==> src/rtl/heater_window_driver.sv <==
// Time-proportioning heater drive: one on/off window per PERIOD clocks, on-time latched
// from the upstream converter at each window boundary, with pulse clamping and fault lockout.
module heater_window_driver #(
  parameter int unsigned PERIOD    = 28800954,
  parameter int unsigned MIN_PULSE = 500000
) (
  input  logic        clk,
  input  logic        rst_n,
  input  logic        en,
  input  logic        fault,
  input  logic [24:0] time_value,
  output logic        sample_req,
  output logic        heater_on,
  output logic        window_start,
  output logic [24:0] duty_latched,
  output logic [1:0]  state
);

  typedef enum logic [1:0] {
    StIdle = 2'b00,
    StOn   = 2'b01,
    StOff  = 2'b10,
    StLock = 2'b11
  } state_e;

  localparam logic [24:0] PeriodW  = 25'(PERIOD);
  localparam logic [24:0] MinW     = 25'(MIN_PULSE);
  localparam logic [24:0] LastCnt  = 25'(PERIOD - 1);
  // Request is registered, so it is raised on the edge leaving cnt == PERIOD-3.
  localparam logic [24:0] SreqPrev = 25'(PERIOD - 3);

  state_e      state_q;
  logic [24:0] cnt_q;
  logic [24:0] clamp_val;
  logic        running;
  logic        start_evt;

  always_comb begin
    clamp_val = time_value;
    if (time_value >= PeriodW) begin
      clamp_val = PeriodW;
    end else if (time_value < MinW) begin
      clamp_val = '0;
    end else if ((PeriodW - time_value) < MinW) begin
      clamp_val = PeriodW;
    end
  end

  always_comb begin
    running   = (state_q == StOn) || (state_q == StOff);
    start_evt = !fault && en && ((state_q == StIdle) || (running && (cnt_q == LastCnt)));
  end

  always_ff @(posedge clk or negedge rst_n) begin
    if (!rst_n) begin
      state_q      <= StIdle;
      cnt_q        <= '0;
      duty_latched <= '0;
      heater_on    <= 1'b0;
      sample_req   <= 1'b0;
      window_start <= 1'b0;
    end else begin
      sample_req   <= 1'b0;
      window_start <= 1'b0;
      if (fault) begin
        state_q      <= StLock;
        cnt_q        <= '0;
        duty_latched <= '0;
        heater_on    <= 1'b0;
      end else if (running && !en) begin
        state_q      <= StIdle;
        cnt_q        <= '0;
        duty_latched <= '0;
        heater_on    <= 1'b0;
      end else if (start_evt) begin
        cnt_q        <= '0;
        duty_latched <= clamp_val;
        window_start <= 1'b1;
        if (clamp_val != '0) begin
          state_q   <= StOn;
          heater_on <= 1'b1;
        end else begin
          state_q   <= StOff;
          heater_on <= 1'b0;
        end
      end else begin
        case (state_q)
          StOn, StOff: begin
            cnt_q      <= cnt_q + 25'd1;
            sample_req <= (cnt_q == SreqPrev);
            // A full-period duty never turns off; the wrap restarts the window instead.
            if ((state_q == StOn) && (duty_latched < PeriodW) &&
                (cnt_q == duty_latched - 25'd1)) begin
              state_q   <= StOff;
              heater_on <= 1'b0;
            end
          end
          StLock: begin
            if (!en) begin
              state_q <= StIdle;
            end
          end
          default: begin
            state_q <= StIdle;
          end
        endcase
      end
    end
  end

  assign state = state_q;

endmodule

==> config.mk <==
export PLATFORM = ihp-sg13g2
export DESIGN_NAME = heater_window_driver
export DESIGN_NICKNAME = d
export VERILOG_FILES = /design/src/rtl/heater_window_driver.sv
export SDC_FILE = /design/constraint.sdc
export NUM_CORES = 1
export LEC_CHECK = 0
export BUFFER_PORTS_ARGS = -buffer_cell sg13g2_buf_2
export CORE_ASPECT_RATIO = 1.2
export CORE_UTILIZATION = 53
export DETAILED_ROUTE_END_ITERATION = 12
export GPL_TIMING_DRIVEN = 0
export MAX_ROUTING_LAYER = Metal4
export PLACE_DENSITY = 0.78
export SYNTH_ARGS = -nofsm -noshare
export SYNTH_HDL_FRONTEND = slang
export SYNTH_SLANG_ARGS = --single-unit
==> constraint.sdc <==
create_clock -name clk -period 1.6 [get_ports clk]
set_clock_uncertainty 0.05 [all_clocks]
set_input_delay 0.08 -clock clk [delete_from_list [all_inputs] [get_ports clk]]
set_output_delay 0.08 -clock clk [all_outputs]
set_load 0.02 [all_outputs]
* Yosys cells after proc, flatten, opt, wreduce, memory -nomap -nowiden
Cells that the tools add are included.
** Word-level totals
- Flip-flop bits (word level) :: 55
- Bits of input ports :: 29
- Output and inout bits :: 30
- Logic and storage cells :: 69
** Operators by class
- Add/subtract/negate cells :: 3
- Magnitude comparators :: 4
- Equality and inequality tests :: 8
- Multiplexer cells :: 30
- Reduce and logical (&&, ||, !) cells :: 18
** Operator list (count)
- $mux W25 :: 10
- $eq A25 B25 Y1 const B :: 2
- $lt A25 B19 Y1 const B :: 2
- $add A25 B1 Y25 const B :: 1
- $eq A25 B25 Y1 :: 1
- $ge A25 B25 Y1 const B :: 1
- $lt A25 B25 Y1 const B :: 1
- $reduce_bool A25 Y1 :: 1
- $sub A25 B1 Y25 const B :: 1
- $sub A25 B25 Y25 const A :: 1
- $mux W1 :: 13
- $mux W2 :: 6
- $ne A5 B5 Y1 const B :: 2
- $reduce_bool A4 Y1 :: 2
- $logic_and A1 B1 Y1 :: 6
- $eq A2 B2 Y1 const B :: 2
- $pmux W2 S2 :: 1
- $reduce_and A2 Y1 :: 2
- $reduce_bool A3 Y1 :: 1
- $eq A2 B1 Y1 const B :: 1
- $logic_not A1 Y1 :: 2
- $logic_not A2 Y1 :: 1
- $logic_or A1 B1 Y1 :: 2
- $reduce_or A2 Y1 :: 1

* Longest topological paths before layout
Gate-level depths: netlist of the first run.
- Depth after elaboration :: 10
- Depth in mapped cells :: 12
- Gate-level depth less buffers :: 8

* Least setup slack after synthesis of the first run
No wires, ideal clock.
- Path kind :: register to register
- From :: register state_q[0], in the netlist state[0]
- To :: register duty_latched[0]
- Library setup time :: 0.126 ns
- Arrival time :: 1.475 ns
- Data required time :: 1.424 ns
- Slack :: -0.051 ns
- Cell stages (with the launch flop) :: 12
- Buffers on the path :: 3
- Period minus slack after synthesis :: 1.651 ns
- Cells stage by stage :: dfrbpq_1 -> xnor2_1 -> nor4_2 -> nand4_1 -> o21ai_1 -> and2_1 -> buf_8 -> nand2_2 -> buf_8 -> or2_1 -> buf_4 -> o21ai_1
** Between the ends
- Cells in the longest elaborated chain, start to end :: 6
- Elaborated cells between the ends (all ways) :: 11
- Classes of those cells :: eq/ne (2); mux (2); reduce/logical (7)
** RTL lines
- start, declared :: line 32 : state_e state_q;
- start signal, assigned :: line 56 : state_q <= StIdle;
- start signal, assigned :: line 66 : state_q <= StLock;
- start signal, assigned :: line 71 : state_q <= StIdle;
- $eq A2 B1 Y1 / $eq A2 B2 Y1 (equally long branches) :: line 50 : running = (state_q == StOn) || (state_q == StOff);
- $logic_or A1 B1 Y1 :: line 50
- $logic_and A1 B1 Y1 :: line 51 : start_evt = !fault && en && ((state_q == StIdle) || (running && (cnt_q == LastCnt)));
- $logic_or A1 B1 Y1 :: line 51
- $logic_and A1 B1 Y1 :: line 51
- $reduce_bool A3 Y1 (no line)
- end signal, assigned :: line 77 : duty_latched <= clamp_val;
- end, declared :: line 15 : output logic [24:0] duty_latched,
Parallel ways exist; a longest one is shown, timed or not.
A chain may end at the register's enable or synchronous reset.

* Final worst setup path of the first run
- From :: register cnt_q[16]
- To :: register cnt_q[13]
** Between the ends
- Cells in the longest elaborated chain, start to end :: 7
- Elaborated cells between the ends (all ways) :: 8
- Classes of those cells :: eq/ne (1); mux (3); reduce/logical (4)
** RTL lines
- start, declared :: line 33 : logic [24:0] cnt_q;
- start signal, assigned :: line 89 : cnt_q <= cnt_q + 25'd1;
- $eq A25 B25 Y1 * :: line 51
- $logic_and A1 B1 Y1 * :: line 51
- $logic_or A1 B1 Y1 * :: line 51
- $logic_and A1 B1 Y1 * :: line 51
- $mux W25 :: line 75 : end else if (start_evt) begin
- $mux W25 :: line 70 : end else if (running && !en) begin
- $mux W25 :: line 65 : if (fault) begin
Every way passes the cells marked *; elsewhere a longest branch is shown, timed or not.

==> flow_summary_export.csv, run 1 <==
group,metric,value,unit
grt,first_global_vias,4019,
synthesis,synth_cell_type_count,33,
floorplan,tap_cells,0,
critical_path,cpPeakStageDelay,210,ps
synthesis,synthFlopType,"dfrbpq_1",
critical_path,path_buf_inv,4,
clock_network,insertion_delay,250,ps
power_and_ir_drop,p_leak,0.304,uW
critical_path,path_class,"register to register",
power_and_ir_drop,switching_share,20.9,%
sta,drv_slew,0,
critical_path,cp.arrival,1860,ps
detailed_routing,vias,4446,
synthesis,synth.cell_area,7180,sq um
floorplan,ios,59,
layout,seqCellArea,2740,sq um
synthesis,yosys_warnings,1,
critical_path,start_kind,"register",
layout,drive_gt1_share,25.8,%
power_and_ir_drop,report.power.total,3090,uW
detailed_routing,ant_nets,0,
floorplan,dieArea,23000,sq um
layout,multi_input_area,4060,sq um
synthesis,syn_area_per_cell,14.0,sq um
sta,finalCritPeriodShare,111,%
grt,grt_antenna_before_repair,0,
power_and_ir_drop,powerDensity,325,nW/um^2
clock_network,cts-root-buf,"buf_4",
power_and_ir_drop,ir_drop,7770,uV
clock_network,cts_sinks,55,
status,violations,"setup timing",
critical_path,critical-path-top-delay-family,"simple AND/OR/NAND/NOR gates",
sta,rsz0062_at_grt,"yes",
floorplan,initial_core_util,54.5,%
critical_path,cpMostUsedCell,"buf_8",
synthesis,ys_seq_area_share,37.5,%
sta,fmax,0.561,GHz
layout,final_util,72.3,%
critical_path,crit_slowest_cell,"nand4_1",
power_and_ir_drop,combPwrFrac,19.8,%
grt,grt_pass1_wl,26.1,mm
synthesis,synthCells,512,
clock_network,cts_tree,"built",
power_and_ir_drop,p_seq_share,61.7,%
layout,nFillCells,584,
detailed_routing,firstDrtPassIters,5,
critical_path,critPathRequiredTime,1670,ps
layout,fin_nets,706,
status,status,"complete, but fails checks",
sta,setup_viol,45,
power_and_ir_drop,power_frac_clock,18.5,%
sta,finalHoldViolCount,0,
floorplan,rows,33,
sta,worst_slew_pin_slew,258,ps
critical_path,critPathCaptureType,"register",
detailed_routing,dr_wl_metal3,6.90,mm
grt,grtUsageTotal,13.8,%
synthesis,synth_nets,541,
power_and_ir_drop,p_sw,648,uW
layout,areaGrowthSynthToFinish,32.5,%
placed_design,portBuffers,57,
detailed_routing,routed_wl,17.8,mm
grt,grt.overflow.total,0,
detailed_routing,dr.first_iter.drc_count,429,
floorplan,die_h,163,microns
detailed_routing,via_per_inst,6.52,
run,drv_cap,0,
placed_design,gp_congestion,0.670,
worst_hold_path,hp-class,"primary input to register",
layout,antenna_cells,0,
detailed_routing,wire_per_inst,26.1,microns
floorplan,core-area,13200,sq um
sta,finalWorstSetupSlack,-182,ps
sta,slew-limit-headroom,89.7,%
clock_network,htreeDepth,3,
power_and_ir_drop,internal-power,2440,uW
detailed_routing,route.detailed.drc,0,
critical_path,crit_path_max_fanout,3,
floorplan,die_w,141,microns
clock_network,clock_path_buffers,2,
sta,drv_fanout,0,
clock_network,cts_buffers,9,
detailed_routing,wl_metal2,9.53,mm
grt,grt_start_max_net_pins,9,
critical_path,path_cells,"buf_8, nand3_1, nor3_2, nand4_1, o21ai_1, buf_1, a21oi_2, buf_2, buf_8, nor4_2, a21oi_1, nor2b_1",
sta,period_needed,1780,ps
detailed_routing,wl_metal4,1.35,mm
clock_network,clk_pin_slew,50,ps
synthesis,synth_seq_cells,55,
placed_design,dp_hpwl,12.2,mm
==> state kept, by name, indices dropped and copies added (netlist names) <==
name	cells
state	2
sample_req	1
cnt_q	25
window_start	1
duty_latched	25
heater_on	1
==> metal layers <==
layer   vias to the layer above  global-route usage [%]  share of wire (%)
Metal5                        -                       -                  0
Metal4                        0                   0.382                7.6
Metal3                      240                    13.3                 39
Metal2                     2075                    27.8                 54
Metal1                     2131                       -                  -
==> cells in the final DEF (no fill, tap or decap), drive strengths merged <==
| cell | instances |
|---|---|
| and4 | 6 |
| dfrbpq | 55 |
| xnor2 | 25 |
| nor2 | 60 |
| or4 | 2 |
| nor3 | 29 |
| buf | 206 |
| nand2 | 46 |
| mux2 | 3 |
| mux4 | 1 |
| nor2b | 10 |
| nand2b | 13 |
| xor2 | 13 |
| a221oi | 5 |
| or3 | 4 |
| nand4 | 13 |
| o21ai | 48 |
| and2 | 7 |
| nor4 | 23 |
| or2 | 9 |
| dlygate4sd3 | 9 |
| nand3 | 16 |
| and3 | 9 |
| a21oi | 23 |
| a21o | 5 |
| inv | 30 |
| nand3b | 4 |
| a22oi | 8 |
==> timing repair <==
item,4_1_cts,5_1_grt
pin swaps,40,45
setup buffers,38,46
hold buffers,9,0
hold endpoints to repair,9,0
resized for setup,76,60
endpoints found under the setup margin,50,54
==> tightest hold or removal path, cell delays in order <==
cell and delay, ps:
buf_2 60, nor2_1 60, o21ai_1 60
==> power by group through the flow <==
| stage | Combinational (uW) | Clock [uW] | Sequential [uW] |
|---|---|---|---|
| 6_report | 612 | 571 | 1910 |
| 5_1_grt | 657 | 628 | 1910 |
| 4_1_cts | 548 | 567 | 1900 |
| 3_5_place_dp | 436 | 0 | 1930 |
| 3_3_place_gp | 410 | 0 | 1930 |
| 2_1_floorplan | 274 | 0 | 1940 |
==> metrics by stage <==
step                worst slack, ps  TNS [ps]  area [sq um]  std cells  hold WS [ps]
floorplan                      10.2         0          7210        512           126
global placement               -229     -6560          7730        569           219
detailed placement             -543    -15770          7900        593           220
CTS                            -182     -5040          8990        649         0.729
global route                   -291     -9510          9520        682         -7.26
finish                         -182     -4700          9520        682          7.74
==> synthesized netlist by cell type (4+ instances only) <==
cell       n  share of area [%]
buf_2      7               0.88
o21ai_1   48                6.1
nand2_1   45                4.5
xor2_1    13                2.6
nor3_1    29                3.7
nor4_2     6                1.8
and4_1     6                1.2
nand3b_1   4               0.71
nor2_1    60                6.1
or2_1      9                1.1
buf_1     22                2.2
nand2b_1  13                1.6
a21oi_1   22                2.8
and2_1     7               0.88
a221oi_1   5                1.0
xnor2_1   25                5.1
nor4_1    17                2.6
or3_1      4               0.71
and3_1     9                1.6
a22oi_1    8                1.2
inv_1     29                2.2
nand3_1   16                2.0
nand4_1   13                2.0
nor2b_1   10                1.3
a21o_1     5               0.88
buf_4     15                3.0
dfrbpq_1  55                 38
==> area by class of cell <==
| cell class | count | share of cell area [%] |
|---|---|---|
| multi-input combinational | 382 | 42.6 |
| sequential | 55 | 28.8 |
| timing repair buffer | 169 | 19.8 |
| buffer | 31 | 5.18 |
| clock buffer | 15 | 1.83 |
| inverter | 29 | 1.68 |
| clock inverter | 1 | 0.0572 |
==> final timing paths <==
| path | startpoint | slack, ps | cells after the start | end |
|---|---|---|---|---|
| max | cnt_q[16] | -180 | 12 | cnt_q[13] |
| min | time_value[3] | 8 | 3 | duty_latched[3] |
| max reg2reg | cnt_q[16] | -180 | 12 | cnt_q[13] |
| min reg2reg | heater_on | 270 | 2 | heater_on |
| max in group asynchronous | rst_n | 630 | 5 | cnt_q[20] |
| min in group asynchronous | rst_n | 270 | 3 | window_start |
==> logic make-up after synthesis <==
logic type / Yosys count / synth area share (%)
multiplexers: 4 / 1.29
AND/OR/NAND/NOR: 251 / 32.4
AO/OA/AOI/OAI: 89 / 12.1
buffers and inverters: 75 / 8.99
flip-flops: 55 / 37.5
XOR/XNOR: 38 / 7.68
(Power assumes the default switching activity.)
==> run 2, diff against run 1 <==
--- a/constraint.sdc
+++ b/constraint.sdc
@@ -3,3 +3,3 @@
 set_input_delay 0.08 -clock clk [delete_from_list [all_inputs] [get_ports clk]]
 set_output_delay 0.08 -clock clk [all_outputs]
-set_load 0.02 [all_outputs]
+set_load 0.05 [all_outputs]
==> run 2 against run 1 <==
  * The flow still finishes with violations (setup timing)
  * Setup slack lost 100 ps
  * Combinational power grew 13%
  * Wire length grew 3.1%
  * Core utilization grew 0.83 points
  * Non-clock buffer count grew 11
  * Via count grew 2.5%
  * Die area is the same
  * Count of clock-buffer cells in the layout is the same
  * First-iteration DRC count grew 39%
  * Sequential share of layout area shrank 0.50 points
  * Final cell count grew 1.6%
  * Highest routed layer unchanged
==> flow_summary_export.csv, run 2 (synthesis gave the netlist of run 1 again) <==
group,metric,value,unit
critical_path,crit_path_max_fanout,7,
clock_network,cts_tree,"built",
floorplan,rows,33,
placed_design,dp_hpwl,12.4,mm
floorplan,initial_core_util,54.5,%
clock_network,cts_sinks,55,
layout,nFillCells,557,
grt,grtUsageTotal,13.9,%
placed_design,gp_congestion,0.666,
placed_design,dpl_cell_area,7910,sq um
sta,finalWorstSetupSlack,-286,ps
sta,finalCritPeriodShare,118,%
clock_network,cts_buffers,9,
detailed_routing,route.detailed.drc,0,
power_and_ir_drop,ir_drop,8500,uV
detailed_routing,wl_metal2,9.51,mm
layout,antenna_cells,0,
placed_design,portBuffers,57,
grt,grt_pass1_wl,26.0,mm
critical_path,critPathRequiredTime,1680,ps
floorplan,die_w,141,microns
sta,drv_slew,0,
detailed_routing,wire_per_inst,26.4,microns
detailed_routing,wl_metal4,1.80,mm
grt,grt_start_max_net_pins,9,
detailed_routing,firstDrtPassIters,5,
layout,fin_nets,717,
sta,rsz0062_at_grt,"yes",
critical_path,path_class,"register to register",
run,drv_cap,0,
sta,slew-limit-headroom,89.4,%
layout,areaGrowthSynthToFinish,34.1,%
clock_network,cts-root-buf,"buf_4",
sta,worst_slew_pin_slew,267,ps
status,status,"complete, but fails checks",
detailed_routing,ant_nets,0,
power_and_ir_drop,powerDensity,331,nW/um^2
clock_network,htreeDepth,3,
layout,final_util,73.1,%
floorplan,ios,59,
detailed_routing,dr.first_iter.drc_count,595,
layout,layout_commonest_cell,"buf_1",
sta,period_needed,1890,ps
critical_path,cp.arrival,1960,ps
grt,grt_antenna_before_repair,0,
critical_path,start_kind,"register",
layout,final_cell_mix,"buf_1 (99), buf_2 (72), nor2_1 (49)",
status,violations,"setup timing",
worst_hold_path,hp-class,"primary input to register",
sta,fmax,0.530,GHz
power_and_ir_drop,p_leak,0.303,uW
clock_network,insertion_delay,250,ps
sta,finalHoldViolCount,0,
floorplan,tap_cells,0,
floorplan,dieArea,23000,sq um
detailed_routing,via_per_inst,6.57,
detailed_routing,dr_wl_metal3,7.02,mm
floorplan,die_h,163,microns
grt,grt.overflow.total,0,
grt,first_global_vias,3901,
detailed_routing,vias,4556,
clock_network,clk_pin_slew,60,ps
detailed_routing,routed_wl,18.3,mm
layout,post-route-cell-area,9630,sq um
clock_network,clock_path_buffers,2,
sta,drv_fanout,0,
critical_path,critPathCaptureType,"register",
floorplan,core-area,13200,sq um
sta,setup_viol,54,
layout,drive_gt1_share,25.3,%
## run 2: cell count changes in the layout (fill, tap and decap cells not counted), sizes merged
| cell | previous run | this run |
|---|---|---|
| dlygate4sd3 | 9 | 16 |
| buf | 206 | 210 |
## run 2: critical path, cell delays in order (launching register included)
cell	delay, ps
dfrbpq_1	220
buf_8	80
nand3_1	140
nor3_2	120
nand4_1	210
o21ai_1	180
buf_2	120
a21oi_2	80
buf_8	100
buf_16	80
nor4_2	170
xnor2_1	110
nor2_1	70
## run 2: per-layer routing
layer / up-vias / global-route usage (%) / share of wire (%)
Metal5: - / - / 0
Metal1: 2156 / - / -
Metal2: 2118 / 28.4 / 52
Metal3: 282 / 13.4 / 38
Metal4: 0 / 0.121 / 9.8
## run 2: report_power, final
group / internal (uW) / switching, uW
clock network: 252 / 332
logic: 345 / 349
registers: 1890 / 19.0
## run 2: metrics by stage
step                      setup TNS, ps  worst slack (ps)  std cells  hold WS, ps  power [uW]
after global routing             -16070              -369        693         1.65        3290
after floorplan                    -177             -32.3        512          126        2240
after detailed placement         -17120              -562        593          215        2390
after CTS                         -3690              -126        647         1.67        3050
after global placement            -6490              -213        569          217        2370
final                            -11730              -286        693         21.4        3180
## run 2: repair_timing
action,CTS,global route
hold endpoints to repair,11,5
setup endpoints to repair,50,54
pin swaps,33,33
setup buffers,39,49
gates resized for setup,74,52
hold buffers,11,5
## run 2: path summary, 6_finish.rpt
kind	startpoint	end	slack, ps	depth (start not counted)
min in group asynchronous	rst_n	cnt_q[13]	300	3
worst min-delay path	time_value[1]	duty_latched[1]	20	3
worst min register to register	heater_on	heater_on	260	2
worst max register to register	cnt_q[16]	cnt_q[9]	-290	12
worst max-delay path	cnt_q[16]	cnt_q[9]	-290	12
max in group asynchronous	rst_n	duty_latched[10]	880	4
## run 2: layout make-up
cell class / instances / area (sq um) / share of cell area [%]
inverters: 29 / 160 / 1.66
clock inverters: 1 / 5.44 / 0.0565
flip-flops and latches: 55 / 2730 / 28.3
plain buffers: 30 / 466 / 4.84
multi-input cells: 382 / 4060 / 42.2
repair buffers: 181 / 2030 / 21.1
clock buffers: 15 / 174 / 1.81
==> run 3, diff against run 2 <==
Settings changed: CELL_PAD_IN_SITES_DETAIL_PLACEMENT set to 1, CELL_PAD_IN_SITES_GLOBAL_PLACEMENT set to 1, CORE_UTILIZATION 53 to 41, PLACE_DENSITY 0.78 to not set, PLACE_DENSITY_LB_ADDON set to 0.1.
==> run 3 against run 2 <==
  * Sequential power about the same
  * Flip-flop and latch count unchanged
  * Worst hold slack improved by 14 ps
  * The run still ends with setup timing unresolved
  * Wire length increased by 1.2%
  * Count of clock-buffer cells in the layout unchanged
  * First-iteration DRC count decreased by 62%
  * Fmax increased by 4.8%
  * Critical path depth unchanged
==> flow_summary_export.csv, run 3 (synthesis gave the netlist of run 1 again) <==
group,metric,value,unit
detailed_routing,wire_per_inst,28.8,microns
detailed_routing,dr.first_iter.drc_count,224,
clock_network,cts_hold_buf,0,
detailed_routing,routed_wl,18.6,mm
layout,final_util,53.4,%
clock_network,htreeDepth,3,
detailed_routing,dr_wl_metal3,7.44,mm
detailed_routing,route.detailed.drc,0,
layout,areaGrowthSynthToFinish,25.4,%
grt,grt_pass1_wl,28.8,mm
floorplan,tap_cells,0,
layout,layout_commonest_cell,"buf_2",
status,violations,"setup timing",
detailed_routing,ant_nets,0,
critical_path,path_class,"register to register",
clock_network,insertion_delay,180,ps
sta,drv_fanout,0,
clock_network,clock_path_buffers,2,
floorplan,die_w,156,microns
grt,use_metal4,0.263,%
critical_path,r2r_start,"duty_latched[5]",
critical_path,critPathCaptureType,"register",
grt,grt_util_metal2,24.9,%
critical_path,crit_path_max_fanout,4,
sta,period_needed,1800,ps
layout,drive_gt1_share,26.2,%
detailed_routing,wl_metal4,630,microns
layout,fin_nets,669,
grt,grt.overflow.total,0,
sta,tns,-3730,ps
sta,drv_slew,0,
placed_design,portBuffers,57,
power_and_ir_drop,powerDensity,369,nW/um^2
layout,antenna_cells,0,
sta,setup_viol,48,
grt,first_global_vias,4246,
critical_path,reg2reg_slack,-200,ps
floorplan,rows,37,
clock_network,cts_tree,"built",
placed_design,dpl_cell_area,7910,sq um
detailed_routing,vias,4046,
clock_network,clk_pin_slew,30,ps
critical_path,start_kind,"register",
sta,finalCritPeriodShare,112,%
placed_design,gp_congestion,0.645,
layout,post-route-cell-area,9000,sq um
sta,finalWorstSetupSlack,-199,ps
sta,rsz0062_at_grt,"yes",
sta,worst_slew_pin_slew,292,ps
critical_path,reg2reg_to,"state[0]",
floorplan,die_h,180,microns
grt,grt_start_max_net_pins,9,
power_and_ir_drop,ir_drop,4860,uV
sta,fmax,0.556,GHz
layout,final_cell_mix,"buf_2 (73), buf_1 (69), nor2_1 (52)",
clock_network,cts_buffers,9,
detailed_routing,via_per_inst,6.27,
critical_path,critPathRequiredTime,1620,ps
layout,nFillCells,1208,
placed_design,dp_hpwl,14.3,mm
sta,slew-limit-headroom,88.4,%
power_and_ir_drop,p_leak,0.476,uW
clock_network,cts_sinks,55,
detailed_routing,wl_metal2,10.5,mm
critical_path,ff2ff_path_depth,12,
grt,grt.metal3_usage,12.8,%
critical_path,crit_end,"state[0]",
sta,whs,35.1,ps
run,drv_cap,0,
critical_path,crit_start,"duty_latched[5]",
grt,grt.busiest_layer,"Metal2",
floorplan,ios,59,
floorplan,initial_core_util,42.6,%
sta,finalHoldViolCount,0,
grt,grt_antenna_before_repair,0,
detailed_routing,firstDrtPassIters,4,
floorplan,dieArea,28000,sq um
floorplan,core-area,16900,sq um
status,status,"complete, but fails checks",
grt,grtUsageTotal,12.7,%
critical_path,cp.arrival,1810,ps
clock_network,cts-root-buf,"buf_8",
worst_hold_path,hp-class,"primary input to register",
-- run 3: worst max-delay path: stages (launching register included) --
cell and delay (ps):
dfrbpq_2 190, buf_8 80, nor4_2 130, buf_2 130, buf_2 80, nand4_1 130
buf_2 120, o21ai_1 110, nand3_1 120, a21o_1 150, nor4_2 180, nand2_2 100
a21o_1 120
-- run 3: what timing repair did --
action                     CTS  global route
gates resized for setup     70            35
pin swaps                   38            27
setup buffers               31            19
setup endpoints to repair   54            54
cloned                       0             0
-- run 3: layer usage --
| layer | share of wire, % | vias up |
|---|---|---|
| Metal2 | 57 | 1898 |
| Metal5 | 0 | - |
| Metal3 | 40 | 85 |
| Metal4 | 3.4 | 0 |
| Metal1 | - | 2063 |
-- run 3: where the power goes --
part	internal (uW)	switching, uW
combinational	263	332
clock	459	355
sequential	1900	19.1
-- run 3: metrics by stage --
step / instances / total power, uW / setup WS (ps)
after floorplan: 512 / 2240 / -32.3
after global placement: 569 / 2380 / -273
after detailed placement: 593 / 2410 / -693
after CTS: 636 / 3320 / -249
after global routing: 645 / 3440 / -314
final: 645 / 3330 / -199
-- run 3: worst min path at each step --
stage | startpoint | endpoint | slack, ps | depth (start not counted)
floorplan | rst_n | cnt_q[0] | 130 | 0
global placement | time_value[24] | duty_latched[24] | 220 | 3
detailed placement | time_value[15] | duty_latched[15] | 230 | 3
CTS | time_value[24] | duty_latched[24] | 20 | 3
global route | time_value[23] | duty_latched[23] | 30 | 3
finish | time_value[23] | duty_latched[23] | 40 | 3
-- run 3: final cells by class --
type	instances	area [sq um]	share of cell area [%]
sequential	55	2730	30.3
buffer	32	441	4.90
clock inverter	1	5.44	0.0605
multi-input combinational	382	4040	44.9
timing repair buffer	131	1370	15.2
clock buffer	15	256	2.84
inverter	29	160	1.77
